`src/rtl/fp_cmp_scheduler.sv`:
```
// Shares one FloPoCo subtractor, used as an a <= b comparator, among NREQ requesters.
// Round-robin by default; define CMP_SCHED_FIXED_PRIO_EN for fixed priority (requester 0 highest).
module fp_cmp_scheduler #(
  parameter int WIDTH   = 28,
  parameter int NREQ    = 3,
  parameter int SUB_LAT = 4
) (
  input  logic                      clk,
  input  logic                      rst,
  input  logic [NREQ-1:0]           req_valid,
  output logic [NREQ-1:0]           req_ready,
  input  logic [NREQ*(WIDTH+1)-1:0] req_a,
  input  logic [NREQ*(WIDTH+1)-1:0] req_b,
  output logic [NREQ-1:0]           rsp_valid,
  output logic                      rsp_le,
  output logic                      rsp_nan,
  output logic                      busy
);
  localparam int OPW   = WIDTH + 1;
  localparam int PTR_W = (NREQ > 1) ? $clog2(NREQ) : 1;

  // decoded {le, nan} from the {exception, sign} fields of the difference
  function automatic logic [1:0] decode_le_nan(input logic [2:0] diff);
    case (diff[2:1])
      2'b00:   return 2'b10;
      2'b11:   return 2'b01;
      default: return {diff[0], 1'b0};
    endcase
  endfunction

  logic [NREQ-1:0]  grant;
  logic [PTR_W-1:0] grant_idx;
  logic [PTR_W-1:0] start_idx;
  logic [PTR_W-1:0] scan_idx;
  logic             found;
  logic [WIDTH:0]   sel_a;
  logic [WIDTH:0]   sel_b;

  always_comb begin
    grant     = '0;
    grant_idx = '0;
    found     = 1'b0;
    scan_idx  = start_idx;
    for (int i = 0; i < NREQ; i++) begin
      if (!found && req_valid[scan_idx]) begin
        grant[scan_idx] = 1'b1;
        grant_idx       = scan_idx;
        found           = 1'b1;
      end
      scan_idx = (scan_idx == PTR_W'(NREQ - 1)) ? '0 : scan_idx + 1'b1;
    end
  end

`ifdef CMP_SCHED_FIXED_PRIO_EN
  assign start_idx = '0;
`else
  logic [PTR_W-1:0] rr_ptr;

  always_ff @(posedge clk or posedge rst) begin
    if (rst)
      rr_ptr <= '0;
    else if (found)
      rr_ptr <= (grant_idx == PTR_W'(NREQ - 1)) ? '0 : grant_idx + 1'b1;
  end

  assign start_idx = rr_ptr;
`endif

  assign req_ready = grant;
  assign sel_a     = req_a[grant_idx*OPW +: OPW];
  assign sel_b     = req_b[grant_idx*OPW +: OPW];

  // ---- p0: operand register feeding the subtractor X/Y inputs
  logic            vld_p0;
  logic [NREQ-1:0] tag_p0;
  logic [WIDTH:0]  op_a_p0;
  logic [WIDTH:0]  op_b_p0;

  always_ff @(posedge clk or posedge rst) begin
    if (rst) vld_p0 <= 1'b0;
    else     vld_p0 <= found;
  end

  always_ff @(posedge clk) begin
    tag_p0  <= grant;
    op_a_p0 <= sel_a;
    op_b_p0 <= sel_b;
  end

  // ---- p1: subtractor pipeline; only the exception and sign of X-Y are carried
  logic [1:0]       xe, ye;
  logic             xs, ys;
  logic [WIDTH-3:0] xm, ym;
  logic [2:0]       sub_res;
  logic [2:0]       sub_p1 [SUB_LAT];

  assign xe = op_a_p0[WIDTH -: 2];
  assign ye = op_b_p0[WIDTH -: 2];
  assign xs = op_a_p0[WIDTH-2];
  assign ys = op_b_p0[WIDTH-2];
  assign xm = op_a_p0[WIDTH-3:0];
  assign ym = op_b_p0[WIDTH-3:0];

  always_comb begin
    sub_res = 3'b000;
    if (xe == 2'b11 || ye == 2'b11)
      sub_res = 3'b110;
    else if (xe == 2'b10 && ye == 2'b10)
      sub_res = (xs == ys) ? 3'b110 : {2'b10, xs};
    else if (xe == 2'b10)
      sub_res = {2'b10, xs};
    else if (ye == 2'b10)
      sub_res = {2'b10, ~ys};
    else if (xe == 2'b00 && ye == 2'b00)
      sub_res = 3'b000;
    else if (xe == 2'b00)
      sub_res = {2'b01, ~ys};
    else if (ye == 2'b00 || xs != ys)
      sub_res = {2'b01, xs};
    else if (xm == ym)
      sub_res = 3'b000;
    else
      sub_res = {2'b01, (xm > ym) ? xs : ~xs};
  end

  always_ff @(posedge clk) begin
    sub_p1[0] <= sub_res;
    for (int s = 1; s < SUB_LAT; s++)
      sub_p1[s] <= sub_p1[s-1];
  end

  // tag/valid shift register runs alongside the subtractor, one extra stage for diff_p2
  logic [SUB_LAT:0] vld_p1;
  logic [NREQ-1:0]  tag_p1 [SUB_LAT+1];

  always_ff @(posedge clk or posedge rst) begin
    if (rst) vld_p1 <= '0;
    else     vld_p1 <= {vld_p1[SUB_LAT-1:0], vld_p0};
  end

  always_ff @(posedge clk) begin
    tag_p1[0] <= tag_p0;
    for (int s = 1; s <= SUB_LAT; s++)
      tag_p1[s] <= tag_p1[s-1];
  end

  // ---- p2: registered subtractor result, aligned with vld_p1[SUB_LAT]
  logic [2:0] diff_p2;
  logic [1:0] dec_p2;

  always_ff @(posedge clk) diff_p2 <= sub_p1[SUB_LAT-1];

  assign dec_p2 = decode_le_nan(diff_p2);

  // ---- p3: decision register driving the response ports
  always_ff @(posedge clk or posedge rst) begin
    if (rst) begin
      rsp_valid <= '0;
      rsp_le    <= 1'b0;
      rsp_nan   <= 1'b0;
    end else begin
      rsp_valid <= vld_p1[SUB_LAT] ? tag_p1[SUB_LAT] : '0;
      rsp_le    <= vld_p1[SUB_LAT] & dec_p2[1];
      rsp_nan   <= vld_p1[SUB_LAT] & dec_p2[0];
    end
  end

  assign busy = vld_p0 | (|vld_p1) | (|rsp_valid);

endmodule
```
`config.mk`:
```
export PLATFORM = ihp-sg13g2
export DESIGN_NAME = fp_cmp_scheduler
export DESIGN_NICKNAME = d
export VERILOG_FILES = /design/src/rtl/fp_cmp_scheduler.sv
export SDC_FILE = /design/constraint.sdc
export NUM_CORES = 1
export LEC_CHECK = 0
export ABC_AREA = 1
export BUFFER_PORTS_ARGS = -buffer_cell sg13g2_buf_2
export CAP_MARGIN = 10
export CORE_ASPECT_RATIO = 0.5
export CORE_MARGIN = 20
export CORE_UTILIZATION = 47
export CTS_BUF_LIST = sg13g2_buf_16
export CTS_CLUSTER_SIZE = 6
export DETAILED_ROUTE_END_ITERATION = 8
export MAX_ROUTING_LAYER = Metal4
export PLACE_DENSITY = 0.78
export REMOVE_ABC_BUFFERS = 1
export SLEW_MARGIN = 25
export SYNTH_ARGS = -nofsm -noshare
export SYNTH_HDL_FRONTEND = slang
export SYNTH_SLANG_ARGS = --single-unit
```
`constraint.sdc`:
```
create_clock -name clk -period 1.5 [get_ports clk]
set_input_delay 0.075 -clock clk [delete_from_list [all_inputs] [get_ports clk]]
set_output_delay 0.075 -clock clk [all_outputs]
set_load 0.02 [all_outputs]
```
# Word level (Yosys, flattened, before mapping)
# Memories as Yosys holds them, arrays and structs flattened. A register that Yosys moved wholly into a read port is not among the register bits.
# Index checks and enable logic that the tools add are counted.
dict set report word_totals {
  register_bits 74
  ram_bits 27
  input_bits 179
  output_inout_bits 9
  elab_cells 95
  mem_count 2
}
# name depth word_bits read_ports rd_ports_with_merged_regs wr line_no
set memory_table {}
lappend memory_table {tag_p1 5 3 5 0 5 134} ;# logic [NREQ-1:0] tag_p1 [SUB_LAT+1];
lappend memory_table {sub_p1 4 3 4 1 4 95} ;# logic [2:0] sub_p1 [SUB_LAT];
dict set report classes {
  add_sub_neg 3
  multipliers 1
  order_cmp 7
  n_eq_ne 11
  shifts 2
  mux 36
  bitwise 8
  reduce_logical 16
}
# cell count
set ops {}
lappend ops {{variable part select 87 x 8 -> 29 bit} 2}
lappend ops {{equality test 26 bit} 1}
lappend ops {{greater-than comparator 26 bit} 1}
lappend ops {{2-to-1 mux 3 bit} 8}
lappend ops {{2-to-1 mux 2 bit} 11}
lappend ops {{equality test 2 bit (second input constant)} 8}
lappend ops {{2-to-1 mux 1 bit} 10}
lappend ops {{less-than comparator 2 x 3 -> 1 bit (second input constant)} 3}
lappend ops {{logical AND 1 bit} 7}
lappend ops {{multiplier 2 x 5 -> 7 bit (second input constant)} 1}
lappend ops {{adder 2 x 1 -> 2 bit (second input constant)} 3}
lappend ops {{binary-select mux 1 bit (select 2 bit)} 3}
lappend ops {{demux 1 bit (select 2 bit)} 3}
lappend ops {{greater-or-equal comparator 2 x 1 -> 1 bit (second input constant)} 3}
lappend ops {{zero test 2 bit} 3}
lappend ops {{bitwise OR 3 bit} 2}
lappend ops {{OR reduction 5 bit} 1}
lappend ops {{case mux 2 bit (2 select lines)} 1}
lappend ops {{OR reduction 3 bit} 1}
lappend ops {{AND 1 bit} 2}
lappend ops {{zero test 1 bit} 2}
lappend ops {{logical OR 1 bit} 2}
lappend ops {{inverter 1 bit} 2}
lappend ops {{bitwise OR 1 bit} 2}
lappend ops {{other kinds (2)} 2}

# Depth between registers and ports, before layout
# Gate-level depths: netlist (run 1).
dict set report logic_depth {
  ltp_word 11
  ltp_mapped 25
  depth_no_buf 25
}

# Least setup slack after synthesis (run 1)
# Ideal clock, no wire load.
dict set report synth_timing {
  kind {reg2reg}
  startpoint {register rr_ptr[1]}
  endpoint {register tag_p0[0]}
  setup_time_ns 0.144
  arrival_time_ns 1.335
  t_required_ns 1.356
  path_slack_ns 0.021
  path_stages_with_launch 14
  n_path_buf 4
  synth_period_minus_slack_ns 1.479
  cell_sequence {dfrbpq_1 > buf_16 > nor2_2 > nand2_2 > and3_1 > nor2b_2 > nor2b_2 > and2_1 > nand3b_1 > buf_4 > or2_2 > buf_16 > buf_16 > nor2_2}
}
dict set report synth_between {
  elab_chain_len 10
  word_cells_on_any_way 38
  cone_classes {2 x add/sub; 6 x order compare; 2 x eq/ne; 19 x mux; 2 x bitwise; 7 x reduce/logical}
}
# element line_no
set synth_lines {}
lappend synth_lines {{start: declaration} 57} ;# logic [PTR_W-1:0] rr_ptr;
lappend synth_lines {{start signal: assignment} 63} ;# rr_ptr <= (grant_idx == PTR_W'(NREQ - 1)) ? '0 : grant_idx + 1'b1;
lappend synth_lines {{adder 2 x 1 -> 2 bit or equality test 2 bit (tied branches)} 50} ;# scan_idx = (scan_idx == PTR_W'(NREQ - 1)) ? '0 : scan_idx + 1'b1;
lappend synth_lines {{2-to-1 mux 2 bit} 50}
lappend synth_lines {{adder 2 x 1 -> 2 bit, or another cell as far along} 50}
lappend synth_lines {{2-to-1 mux 2 bit or logical AND 1 bit (tied branches)} {50, 46}}
lappend synth_lines {{less-than comparator 2 x 3 -> 1 bit (implied by the code), or another cell as far along} 46} ;# grant[scan_idx] = 1'b1;
lappend synth_lines {{logical AND 1 bit (implied by the code) or demux 1 bit (select 2 bit) (tied branches)} 46}
lappend synth_lines {{2-to-1 mux 1 bit (implied by the code) or bitwise OR 3 bit (tied branches)} --}
lappend synth_lines {{demux 1 bit (select 2 bit) or 2-to-1 mux 3 bit (tied branches)} {46, 45}}
lappend synth_lines {{bitwise OR 3 bit (no line)} --}
lappend synth_lines {{2-to-1 mux 3 bit *} 45} ;# if (!found && req_valid[scan_idx]) begin
lappend synth_lines {{via req_ready[0]} 11} ;# output logic [NREQ-1:0] req_ready,
lappend synth_lines {{end signal: assignment} 85} ;# tag_p0 <= grant;
lappend synth_lines {{end: declaration} 75} ;# logic [NREQ-1:0] tag_p0;
# Mark *: on every way through the listed nets, which the timed path passes. The rest lies on a longest branch. The select of a mux whose other input is x is not followed.
# A chain may end at the register's enable or synchronous reset.

# Final worst setup path (run 1)
dict set report layout_timing {
  startpoint {register rr_ptr[0]}
  endpoint {register op_b_p0[23]}
}
dict set report layout_between {
  elab_chain_len 11
  word_cells_on_any_way 23
  cone_classes {2 x add/sub; 1 x mul; 2 x eq/ne; 1 x shift; 13 x mux; 4 x reduce/logical}
}
# element line_no
set layout_lines {}
lappend layout_lines {{branches (longest 8 deep; another with adder 2 x 1 -> 2 bit)} --}
lappend layout_lines {{2-to-1 mux 2 bit *} 45}
lappend layout_lines {{multiplier 2 x 5 -> 7 bit *} 71} ;# assign sel_b = req_b[grant_idx*OPW +: OPW];
lappend layout_lines {{variable part select 87 x 8 -> 29 bit *} 71}
lappend layout_lines {{via sel_b[23]} 37} ;# logic [WIDTH:0] sel_b;
lappend layout_lines {{end signal: assignment} 87} ;# op_b_p0 <= sel_b;
lappend layout_lines {{end: declaration} 77} ;# logic [WIDTH:0] op_b_p0;
# Mark *: on every way through the listed nets, which the timed path passes. The select of a mux whose other input is x is not followed.

==> results by group, run 1 <==
Critical path
  – Nature of the critical path startpoint: register
  – CP max-delay cell: sg13g2_dfrbpq_2
  – Critical path, cell by cell: inv_4 -> nor2_2 -> nand2_2 -> and3_1 -> nor2b_2 -> nor2b_2 -> and2_1 -> nand3b_1 -> buf_2 -> buf_8 -> buf_8 -> buf_16 -> buf_16 -> a221oi_1
  – Worst path required time: 1.55 ns
  – Crit-path max cell delay: 0.21 ns
  – Critical path type: reg -> reg
  – Worst setup EP type: register
  – Critical path arrival: 1.68 ns
  – Maximum fanout along the worst path: 7

Cells and area
  – Non-filler cells, final: 924
  – Number of diodes: 0
  – Final layout net count: 1097
  – Core occupancy in the finished layout: 73.4%
  – Area delta synth->final: 47.1%
  – Ratio of cells with drive above 1 in the final layout: 38.7%

Routing
  – Antenna-violating nets left: 0
  – Pre-Repair DR Iteration Count: 4
  – Detailed-routing wirelength on Metal2: 13500 µm
  – Overall via count from detail_route: 4589
  – Metal4 Routed Length: 807 µm
  – Mean routed wirelength per cell: 23.4 µm
  – Initial drt markers: 254
  – Number of DRC violations after detailed routing: 0
  – Wire length reported by the detailed router: 21600 µm
  – Wire length on Metal3: 7350 µm
  – Vias/cell: 4.97

Placed design
  – Final Wtd Congestion: 0.685
  – Hpwl dp: 16500 µm
  – # placed instances: 868
  – Port bufs: 187
  – Post-Place Worst Slack: -0.199 ns

Clocking
  – Count of H-tree levels built during CTS: 4
  – Clock transition at the registers of the reported paths: 0.03 ns
  – TritonCTS clock tree: built
  – Count of clock tree sinks: 104
  – Cell at the root of the clock tree: sg13g2_buf_16
  – Bufs on Longest Clock Path: 2
  – Num CTS Buffers: 17
  – Clock latency reported for the late side of the worst-skew pair: 0.22 ns

Floorplanning
  – Width of the die: 240 µm
  – Number of top-level design ports: 188
  – Die ar.: 33700 µm²
  – Starting utilization of the core area: 49.9%
  – Tapcells: 0
  – Die boundary height: 140 µm
  – Number of rows in the core area: 25
  – Area of the placeable core: 18900 µm²

Timing
  – Number of pins with negative max-slew slack in the final report: 0
  – Maximum clock frequency: 0.614 GHz
  – Count of endpoints failing setup in the final report: 60
  – Worst Max-Slew Pin Slew: 0.235 ns
  – Setup slack of the critical path after layout: -0.128 ns
  – Worst slew margin relative to its limit: 90.6%
  – Number of hold violations in the final report: 0
  – Clock skew after layout: 0.0141 ns
  – Number of max-fanout violations in the final report: 1
  – Tmin final: 1.63 ns
  – Unrepaired setup endpoints after global routing: yes
  – Final worst path period share: 109%

Global route
  – Overall overflow remaining after global route: 0
  – Number of global-route vias before repair: 4588
  – Overall Global Routing Usage: 10.9%
  – Maximum number of pins on one net before global-route repair: 17
  – Initial antenna violation count: 0
  – Global-route wire length before repair: 30400 µm

Pwr
  – Pwr dens: 1100 nW/µm²
  – Leak: 449 nW
  – Maximum vdd ir drop: 20.9 mV

Status
  – Failing checks: fanout limit, setup timing
  – Status: finished with violations

Synthesis
  – Share of synthesized area occupied by flip-flops and latches: 54.0%
  – Per-instance average area after synthesis: 16.5 µm²
  – Post-synthesis cell area: 9430 µm²
  – Synthesis Warnings: 2
  – Most used flip-flop cell after synthesis: sg13g2_dfrbpq_1
  – Number of distinct library cells after synthesis: 33
  – Synthesized instance count: 571
  – Flops & latches, synth: 104

Run
  – Max_cap viols: 0

Min path
  – Kind of path behind the tightest hold check: in -> reg
==> where the power goes <==
group | internal [mW] | total, mW | switching [mW]
Clock | 1.65 | 2.45 | 0.799
Combinational | 3.87 | 6.89 | 3.01
Sequential | 5.59 | 5.95 | 0.359
Total | 11.1 | 15.3 | 4.17
==> routing by layer <==
| layer | global-route usage (%) | vias to the layer above | part of all wire (%) |
|---|---|---|---|
| Metal1 | - | 2498 | - |
| Metal4 | 0.263 | 0 | 3.7 |
| Metal5 | - | - | 0 |
| Metal3 | 10.4 | 118 | 34 |
| Metal2 | 22.4 | 1973 | 62 |
==> worst max-delay path, delay by kind of cell, from the launching register on <==
kind / cells / cell delay, ns
AO/OA/AOI/OAI: 1 / 0.17
AND/OR/NAND/NOR: 7 / 0.63
buffers and inverters: 6 / 0.46
flip-flops: 1 / 0.21
==> layout make-up <==
type | instances | area (µm²)
Sequential cell | 104 | 5110
Fill cell | 812 | 5040
Timing Repair Buffer | 260 | 3350
Multi-Input combinational cell | 277 | 3020
Inverter | 167 | 924
Clock buffer | 17 | 771
Tie cell | 91 | 660
Clock inverter | 8 | 43.5
==> registers in the layout (all words and copies together), names as in the netlist <==
signal,cells
rsp_nan,1
rsp_le,1
vld_p0,1
rsp_valid,3
rr_ptr,2
tag_p1,15
tag_p0,3
op_b_p0,29
sub_p1,12
vld_p1,5
op_a_p0,29
diff_p2,3
==> through the flow <==
stage	hold WS, ns	TNS, ns	power [mW]	instance area (µm²)
floorplan	0.180	-100.60	8.33	9600
global placement	0.184	-3.27	10.4	11900
detailed placement	0.184	-5.82	10.6	11900
CTS	0.00776	-0.621	13.7	13000
global route	0.00386	-7.29	16.0	13900
finish	0.0263	-3.08	15.3	13900
==> kinds of logic after synthesis <==
| kind of cell | synth area share [%] |
|---|---|
| other cells | 0.0770 |
| xor+xnor | 0.308 |
| simple gates | 18.0 |
| flops | 54.0 |
| compound gates | 12.7 |
| buf+inv | 14.9 |
==> what timing repair did <==
item                                   CTS  global route
gates resized for setup                 32            59
endpoints found under the hold margin    0             5
setup buffers                           13            10
hold buffers                             0            10
pin swaps                               11            33
setup endpoints to repair               61            63
==> path summary, 6_finish.rpt <==
check / from / endpoint / slack (ns) / cells after the start
setup / recovery: rr_ptr[0] / op_b_p0[23] / -0.13 / 14
hold / removal: req_b[63] / op_b_p0[5] / 0.03 / 3
setup reg to reg: rr_ptr[0] / op_b_p0[23] / -0.13 / 14
hold reg to reg: tag_p1[0][5] / tag_p1[0][8] / 0.18 / 0
max in group asynchronous: rst / rsp_nan / 1.01 / 3
min in group asynchronous: rst / vld_p0 / 0.20 / 2
==> cell usage in the layout (no fill, tap or decap), drive strengths merged, types with 5 or more instances in the layout <==
cell type / n
o21ai: 11
tiehi: 91
nor2: 84
nand2b: 5
buf: 267
nor3: 6
nand3: 9
a21oi: 13
inv: 175
a22oi: 10
a221oi: 59
nor2b: 9
dlygate4sd3: 10
dfrbpq: 104
nand2: 54
==> Yosys cell counts, types with 2 or more instances <==
library cell / number / area [µm²]
sg13g2_inv_1: 161 / 876
sg13g2_dfrbpq_1: 104 / 5090
sg13g2_nor2_2: 62 / 675
sg13g2_a221oi_1: 59 / 856
sg13g2_nand2_1: 42 / 305
sg13g2_nor2_1: 22 / 160
sg13g2_a21oi_1: 12 / 109
sg13g2_nand2_2: 12 / 131
sg13g2_o21ai_1: 11 / 99.8
sg13g2_a22oi_1: 10 / 108
sg13g2_buf_1: 10 / 72.6
sg13g2_nand3_1: 9 / 81.6
sg13g2_buf_16: 8 / 363
sg13g2_nor2b_1: 7 / 63.5
sg13g2_inv_2: 6 / 43.5
sg13g2_nand2b_1: 5 / 45.4
sg13g2_nor3_1: 5 / 45.4
sg13g2_and2_1: 4 / 36.3
sg13g2_nand4_1: 3 / 32.7
sg13g2_buf_2: 2 / 18.1
sg13g2_buf_4: 2 / 29.0
sg13g2_nand3b_1: 2 / 25.4
sg13g2_nor2b_2: 2 / 25.4
sg13g2_nor4_1: 2 / 21.8
No activity file was read; power rests on OpenSTA's default activity.
==> inputs of run 2 (changes only) <==
GPL_TIMING_DRIVEN = 0   (was default)
==> results by group, run 2 (synthesis results as in run 1) <==
Routing
  – Wire length on Metal3: 6920 µm (was 7350 µm)
  – Overall via count from detail_route: 4417 (was 4589)
  – Wire length reported by the detailed router: 21000 µm (was 21600 µm)
  – Vias/cell: 4.76 (was 4.97)
  – Detailed-routing wirelength on Metal2: 13300 µm (was 13500 µm)
  – Initial drt markers: 265 (was 254)
  – Number of DRC violations after detailed routing: 0 (unchanged)
  – Antenna-violating nets left: 0 (unchanged)
  – Mean routed wirelength per cell: 22.7 µm (was 23.4 µm)
  – Pre-Repair DR Iteration Count: 4 (unchanged)
  – Metal4 Routed Length: 827 µm (was 807 µm)

Clocking
  – Cell at the root of the clock tree: sg13g2_buf_16 (unchanged)
  – Count of H-tree levels built during CTS: 4 (unchanged)
  – Clock latency reported for the late side of the worst-skew pair: 0.22 ns (about the same)
  – Count of clock tree sinks: 104 (unchanged)
  – Num CTS Buffers: 17 (unchanged)
  – Clock transition at the registers of the reported paths: 0.03 ns (about the same)
  – Bufs on Longest Clock Path: 2 (unchanged)
  – TritonCTS clock tree: built (unchanged)

Timing
  – Maximum clock frequency: 0.517 GHz (was 0.614 GHz)
  – Setup slack of the critical path after layout: -0.434 ns (was -0.128 ns)
  – Sum of negative setup slack: -22.36 ns (was -3.08 ns)
  – Worst slew margin relative to its limit: 90.3% (was 90.6%)
  – Clock skew after layout: 0.0103 ns (was 0.0141 ns)
  – Count of endpoints failing setup in the final report: 64 (was 60)
  – Tmin final: 1.93 ns (was 1.63 ns)
  – Unrepaired setup endpoints after global routing: yes (unchanged)
  – Final worst path period share: 129% (was 109%)
  – Number of hold violations in the final report: 0 (unchanged)
  – Number of pins with negative max-slew slack in the final report: 0 (unchanged)
  – Worst Max-Slew Pin Slew: 0.244 ns (was 0.235 ns)
  – Number of max-fanout violations in the final report: 1 (unchanged)

Cells and area
  – Leading cell type in the layout, fill and taps excluded: sg13g2_buf_2 (unchanged)
  – Largest registers: op_a_p0 (29), op_b_p0 (29), tag_p1 (15) (unchanged)
  – Number of diodes: 0 (unchanged)
  – Area delta synth->final: 42.0% (was 47.1%)
  – Final layout net count: 1101 (was 1097)
  – Top library cells by usage in the layout, fill and taps aside: sg13g2_buf_2 (189), sg13g2_inv_1 (168), sg13g2_dfrbpq_1 (100) (was sg13g2_buf_2 (191), sg13g2_inv_1 (169), sg13g2_dfrbpq_1 (98))
  – Fill cell count: 910 (was 812)
  – Ratio of cells with drive above 1 in the final layout: 37.1% (was 38.7%)
  – Combined area of the multi-input logic cells: 3000 µm² (was 3020 µm²)
  – Storage element area: 5100 µm² (was 5110 µm²)

Floorplanning
  – Die ar.: 33700 µm² (unchanged)
  – Die boundary height: 140 µm (unchanged)
  – Number of top-level design ports: 188 (unchanged)
  – Width of the die: 240 µm (unchanged)
  – Number of rows in the core area: 25 (unchanged)
  – Area of the placeable core: 18900 µm² (unchanged)
  – Tapcells: 0 (unchanged)
  – Starting utilization of the core area: 49.9% (unchanged)

Status
  – Failing checks: fanout limit, setup timing (unchanged)
  – Status: finished with violations (unchanged)

Critical path
  – Worst setup EP type: register (unchanged)
  – CP max-delay cell: sg13g2_dfrbpq_2 (unchanged)
  – CP delay by family, top: buffers and inverters (was simple AND/OR/NAND/NOR gates)
  – Critical path arrival: 1.99 ns (was 1.68 ns)
  – Nature of the critical path startpoint: register (unchanged)
  – Launch point of the worst reg-to-reg path: rr_ptr[1] (was rr_ptr[0])
  – Cell repeated most along the worst path: sg13g2_buf_1
  – Crit path buffers/inverters: 12 (was 6)
  – Maximum fanout along the worst path: 8 (was 7)
  – Crit-path max cell delay: 0.20 ns (was 0.21 ns)
  – Worst path required time: 1.56 ns (was 1.55 ns)
  – Critical path type: reg -> reg (unchanged)
  – CP startpoint: rr_ptr[1] (was rr_ptr[0])
  – Critical path, cell by cell: buf_8 -> nor2_2 -> buf_1 -> buf_1 -> buf_1 -> buf_1 -> buf_1 -> nand2_1 -> nand3_1 -> buf_4 -> buf_4 -> or2_2 -> buf_2 -> buf_8 -> buf_16 -> buf_16 -> nor2_2 -> a221oi_1 (was inv_4 -> nor2_2 -> nand2_2 -> and3_1 -> nor2b_2 -> nor2b_2 -> and2_1 -> nand3b_1 -> buf_2 -> buf_8 -> buf_8 -> buf_16 -> buf_16 -> a221oi_1)

Run
  – Max_cap viols: 0 (unchanged)

Pwr
  – Switch Pwr: 4.05 mW (was 4.17 mW)
  – Internal Pwr Total: 10.4 mW (was 11.1 mW)
  – Proportion of power drawn by the clock network: 16.8% (was 16.0%)
  – Leak: 448 nW (was 449 nW)
  – Share of total power in combinational logic: 42.3% (was 45.1%)
  – Final Total Pwr: 14.5 mW (was 15.3 mW)
  – Maximum vdd ir drop: 17.7 mV (was 20.9 mV)
  – Switching share of total power: 28.0% (was 27.3%)
  – Pwr dens: 1080 nW/µm² (was 1100 nW/µm²)
  – Sequential power share: 41.0% (was 38.9%)

Min path
  – Startpoint of the lowest-slack hold path: req_a[77] (was req_b[63])
  – Kind of path behind the tightest hold check: in -> reg (unchanged)

Placed design
  – Post-Place Worst Slack: -1.17 ns (was -0.199 ns)
  – Port bufs: 187 (unchanged)
  – Hpwl dp: 16300 µm (was 16500 µm)
  – Final Wtd Congestion: 0.683 (was 0.685)

Global route
  – Overall overflow remaining after global route: 0 (unchanged)
  – Number of global-route vias before repair: 4604 (was 4588)
  – Overall Global Routing Usage: 11.5% (was 10.9%)
  – Global-route wire length before repair: 31700 µm (was 30400 µm)
  – Maximum number of pins on one net before global-route repair: 17 (unchanged)
  – Initial antenna violation count: 0 (unchanged)
==> run 2: cell count changes in the layout (fill, tap and decap cells not counted), sizes merged <==
cell | previous run | this run
dlygate4sd3 | 10 | 0
buf | 267 | 281
==> run 2: timing repair <==
action | 4_1_cts | 5_1_grt
pin swaps | 15 | 18
resized for setup | 77 | 30
setup endpoints to repair | 66 | 68
gates cloned | 0 | 0
hold buffers | 0 | 0
setup buffers | 37 | 12
==> run 2: path summary, 6_finish.rpt <==
kind | endpoint | slack (ns) | cells past startpoint
max | op_b_p0[2] | -0.43 | 18
min | op_a_p0[19] | 0.03 | 3
max reg2reg | op_b_p0[2] | -0.43 | 18
min reg2reg | sub_p1[1][1] | 0.18 | 0
max in group asynchronous | rsp_valid[2] | 1.17 | 3
min in group asynchronous | rr_ptr[1] | 0.22 | 3
==> run 2: layer usage <==
metal	track usage (%)	up-vias	share of wire [%]
Metal1	-	2507	-
Metal2	23.9	1804	63
Metal3	10.6	106	33
Metal4	0.434	0	3.9
Metal5	-	-	0
==> run 2: layout make-up <==
type / instances / area share (%)
Inverter: 167 / 6.88
Clock inverter: 8 / 0.325
Multi-Input combinational cell: 277 / 22.4
Tie cell: 91 / 4.93
Sequential cell: 104 / 38.1
Clock buffer: 17 / 5.76
Timing Repair Buffer: 264 / 21.6
==> run 2: worst min-delay path, delay by kind of cell <==
kind                   cells  cell delay (ns)
buffers and inverters      2             0.09
AOI/OAI and AO/OA          1             0.05
==> run 2: metrics by stage <==
stage	utilization, %	hold slack (ns)	instances	cell area [µm²]
after global routing	70.8	0.0156	928	13400
final	70.8	0.0349	928	13400
after detailed placement	61.1	0.184	861	11600
after global placement	59.7	0.184	826	11300
after floorplan	-	0.180	639	9600
after CTS	69.9	0.0112	922	13200
==> run 2: power groups by stage <==
stage	logic, mW	registers (mW)	clock network [mW]
after global routing	6.70	6.01	2.57
after CTS	5.76	5.92	2.47
after floorplan	2.48	5.84	0
final	6.11	5.93	2.43
after detailed placement	3.96	5.94	0
after global placement	2.81	5.79	0
==> inputs of run 3 (changes only) <==
==> constraint.sdc (replaced) <==
create_clock -name clk -period 1.5 [get_ports clk]
set_input_delay 0.075 -clock clk [delete_from_list [all_inputs] [get_ports clk]]
set_output_delay 0.075 -clock clk [all_outputs]
set_load 0.01 [all_outputs]
==> results by group, run 3 (synthesis results as in run 1) <==
Cells and area
  – Largest registers: op_a_p0 (29), op_b_p0 (29), tag_p1 (15) (unchanged)
  – Area delta synth->final: 42.5% (was 42.0%)
  – Fill cell count: 897 (was 910)
  – Core occupancy in the finished layout: 71.0% (was 70.8%)
  – Leading cell type in the layout, fill and taps excluded: sg13g2_buf_2 (unchanged)
  – Final layout net count: 1105 (was 1101)
  – Number of diodes: 0 (unchanged)
  – Ratio of cells with drive above 1 in the final layout: 37.0% (was 37.1%)
  – Top library cells by usage in the layout, fill and taps aside: sg13g2_buf_2 (193), sg13g2_inv_1 (168), sg13g2_dfrbpq_1 (100) (was sg13g2_buf_2 (189), sg13g2_inv_1 (168), sg13g2_dfrbpq_1 (100))

Min path
  – Worst hold path depth: 3 (unchanged)
  – Kind of path behind the tightest hold check: in -> reg (unchanged)
  – Hold Path End: op_a_p0[19] (unchanged)
  – Startpoint of the lowest-slack hold path: req_a[77] (unchanged)

Pwr
  – Pwr dens: 1080 nW/µm² (about the same)
  – Leak: 449 nW (was 448 nW)
  – Maximum vdd ir drop: 12.8 mV (was 17.7 mV)
  – Sequential power share: 40.9% (was 41.0%)
  – Final Total Pwr: 14.5 mW (about the same)
  – Internal Pwr Total: 10.5 mW (was 10.4 mW)
  – Share of total power in combinational logic: 42.3% (about the same)
  – Proportion of power drawn by the clock network: 16.8% (about the same)
  – Switching share of total power: 27.8% (was 28.0%)
  – Switch Pwr: 4.03 mW (was 4.05 mW)

Timing
  – Clock skew after layout: 0.0108 ns (was 0.0103 ns)
  – Setup slack of the critical path after layout: -0.411 ns (was -0.434 ns)
  – Maximum clock frequency: 0.523 GHz (was 0.517 GHz)
  – Sum of negative setup slack: -21.75 ns (was -22.36 ns)
  – Number of max-fanout violations in the final report: 1 (unchanged)
  – Tmin final: 1.91 ns (was 1.93 ns)
  – Worst slew margin relative to its limit: 90.5% (was 90.3%)
  – Number of hold violations in the final report: 0 (unchanged)
  – Worst Max-Slew Pin Slew: 0.239 ns (was 0.244 ns)
  – Number of pins with negative max-slew slack in the final report: 0 (unchanged)
  – Count of endpoints failing setup in the final report: 64 (unchanged)
  – Final worst path period share: 127% (was 129%)
  – Unrepaired setup endpoints after global routing: yes (unchanged)

Global route
  – Number of global-route vias before repair: 4637 (was 4604)
  – Maximum number of pins on one net before global-route repair: 17 (unchanged)
  – GR Util Metal3: 10.7% (was 10.6%)
  – Busiest layer in global routing: Metal2 (unchanged)
  – Metal4 track utilization from global routing: 0.316% (was 0.434%)
  – Overall Global Routing Usage: 11.7% (was 11.5%)
  – Overall overflow remaining after global route: 0 (unchanged)
  – Global routing Metal2 resource utilization: 24.5% (was 23.9%)
  – Global-route wire length before repair: 32100 µm (was 31700 µm)
  – Initial antenna violation count: 0 (unchanged)

Clocking
  – Count of H-tree levels built during CTS: 4 (unchanged)
  – Bufs on Longest Clock Path: 2 (unchanged)
  – Clock transition at the registers of the reported paths: 0.03 ns (about the same)
  – Cell at the root of the clock tree: sg13g2_buf_16 (unchanged)
  – Count of clock tree sinks: 104 (unchanged)
  – Clock latency reported for the late side of the worst-skew pair: 0.22 ns (about the same)
  – Num CTS Buffers: 17 (unchanged)
  – TritonCTS clock tree: built (unchanged)

Routing
  – Mean routed wirelength per cell: 23.0 µm (was 22.7 µm)
  – Initial drt markers: 252 (was 265)
  – Antenna-violating nets left: 0 (unchanged)
  – Overall via count from detail_route: 4525 (was 4417)
  – Vias/cell: 4.86 (was 4.76)
  – Wire length reported by the detailed router: 21400 µm (was 21000 µm)
  – Number of DRC violations after detailed routing: 0 (unchanged)
  – Pre-Repair DR Iteration Count: 4 (unchanged)

Critical path
  – Crit-path max cell delay: 0.19 ns (was 0.20 ns)
  – Maximum fanout along the worst path: 8 (unchanged)
  – Worst setup EP type: register (unchanged)
  – Flop-to-flop setup slack: -0.41 ns (was -0.43 ns)
  – Reg-to-Reg End: op_b_p0[6] (was op_b_p0[2])
  – Path depth of the worst reg2reg path: 17 (was 18)
  – CP startpoint: rr_ptr[0] (was rr_ptr[1])
  – CP max-delay cell: sg13g2_dfrbpq_2 (unchanged)
  – Critical path, cell by cell: buf_1 -> nor2_2 -> nand2_2 -> and3_1 -> nor2b_2 -> nor2b_2 -> and2_1 -> nand3b_1 -> buf_4 -> buf_8 -> or2_2 -> buf_2 -> buf_8 -> buf_16 -> buf_16 -> nor2_2 -> a221oi_1 (was buf_8 -> nor2_2 -> buf_1 -> buf_1 -> buf_1 -> buf_1 -> buf_1 -> nand2_1 -> nand3_1 -> buf_4 -> buf_4 -> or2_2 -> buf_2 -> buf_8 -> buf_16 -> buf_16 -> nor2_2 -> a221oi_1)
  – Launch point of the worst reg-to-reg path: rr_ptr[0] (was rr_ptr[1])
  – Critical path arrival: 1.99 ns (about the same)
  – Critical path type: reg -> reg (unchanged)
  – Nature of the critical path startpoint: register (unchanged)
  – Worst path required time: 1.58 ns (was 1.56 ns)

Placed design
  – Hpwl dp: 16300 µm (unchanged)
  – Port bufs: 187 (unchanged)
  – Final Wtd Congestion: 0.683 (unchanged)

Floorplanning
  – Number of rows in the core area: 25 (unchanged)
  – Tapcells: 0 (unchanged)
  – Die ar.: 33700 µm² (unchanged)
  – Width of the die: 240 µm (unchanged)
  – Number of top-level design ports: 188 (unchanged)
  – Area of the placeable core: 18900 µm² (unchanged)
  – Starting utilization of the core area: 49.9% (unchanged)
  – Die boundary height: 140 µm (unchanged)

Status
  – Failing checks: fanout limit, setup timing (unchanged)
  – Status: finished with violations (unchanged)

Run
  – Max_cap viols: 0 (unchanged)
[run 3: critical path: cells and delay by family (launching register included)]
family | cells | cell delay (ns)
buffers and inverters | 7 | 0.62
AO/OA/AOI/OAI | 1 | 0.04
AND/OR/NAND/NOR | 9 | 0.89
flip-flops | 1 | 0.19
[run 3: how the worst max path moves through the flow]
stage	endpoint	slack, ns	cells after the start
finish	op_b_p0[6]	-0.41	17
detailed placement	op_b_p0[18]	-1.17	15
global placement	op_b_p0[22]	-2.65	11
floorplan	op_a_p0[0]	-1.52	10
CTS	req_ready[0]	-0.39	14
global route	req_ready[0]	-0.56	14
[run 3: per-layer routing]
layer,vias to the layer above,wire (µm),part of all wire (%)
Metal1,2519,-,-
Metal2,1886,13600,63
Metal3,120,7110,33
Metal4,0,716,3.3
Metal5,-,0,0
[run 3: repair_timing]
action | 4_1_cts | 5_1_grt
resized for setup | 70 | 37
hold buffers | 0 | 0
setup endpoints to repair | 66 | 68
setup buffers | 40 | 16
pin swaps | 9 | 22
[run 3: power groups by stage]
stage,combinational [mW],sequential [mW],clock (mW)
3_3_place_gp,2.78,5.79,0
4_1_cts,5.66,5.92,2.47
3_5_place_dp,3.92,5.94,0
6_report,6.13,5.93,2.43
2_1_floorplan,2.52,5.84,0
5_1_grt,6.70,6.02,2.57
[run 3: area by class of cell]
type / count / area [µm²] / area share [%]
Inverter: 167 / 922 / 6.86
Multi-Input combinational cell: 277 / 2990 / 22.3
Sequential cell: 104 / 5100 / 38.0
Clock buffer: 17 / 771 / 5.74
Tie cell: 91 / 660 / 4.91
Clock inverter: 8 / 43.5 / 0.324
Timing Repair Buffer: 268 / 2950 / 21.9
[run 3: stage by stage]
stage                     cells  worst slack [ns]  area (µm²)  hold WS, ns
after global placement      826             -2.65       11300        0.184
after CTS                   924            -0.387       13200       0.0112
after detailed placement    861             -1.17       11600        0.184
after global routing        932            -0.562       13400       0.0160
after floorplan             639             -1.52        9600        0.180
final                       932            -0.411       13400       0.0344
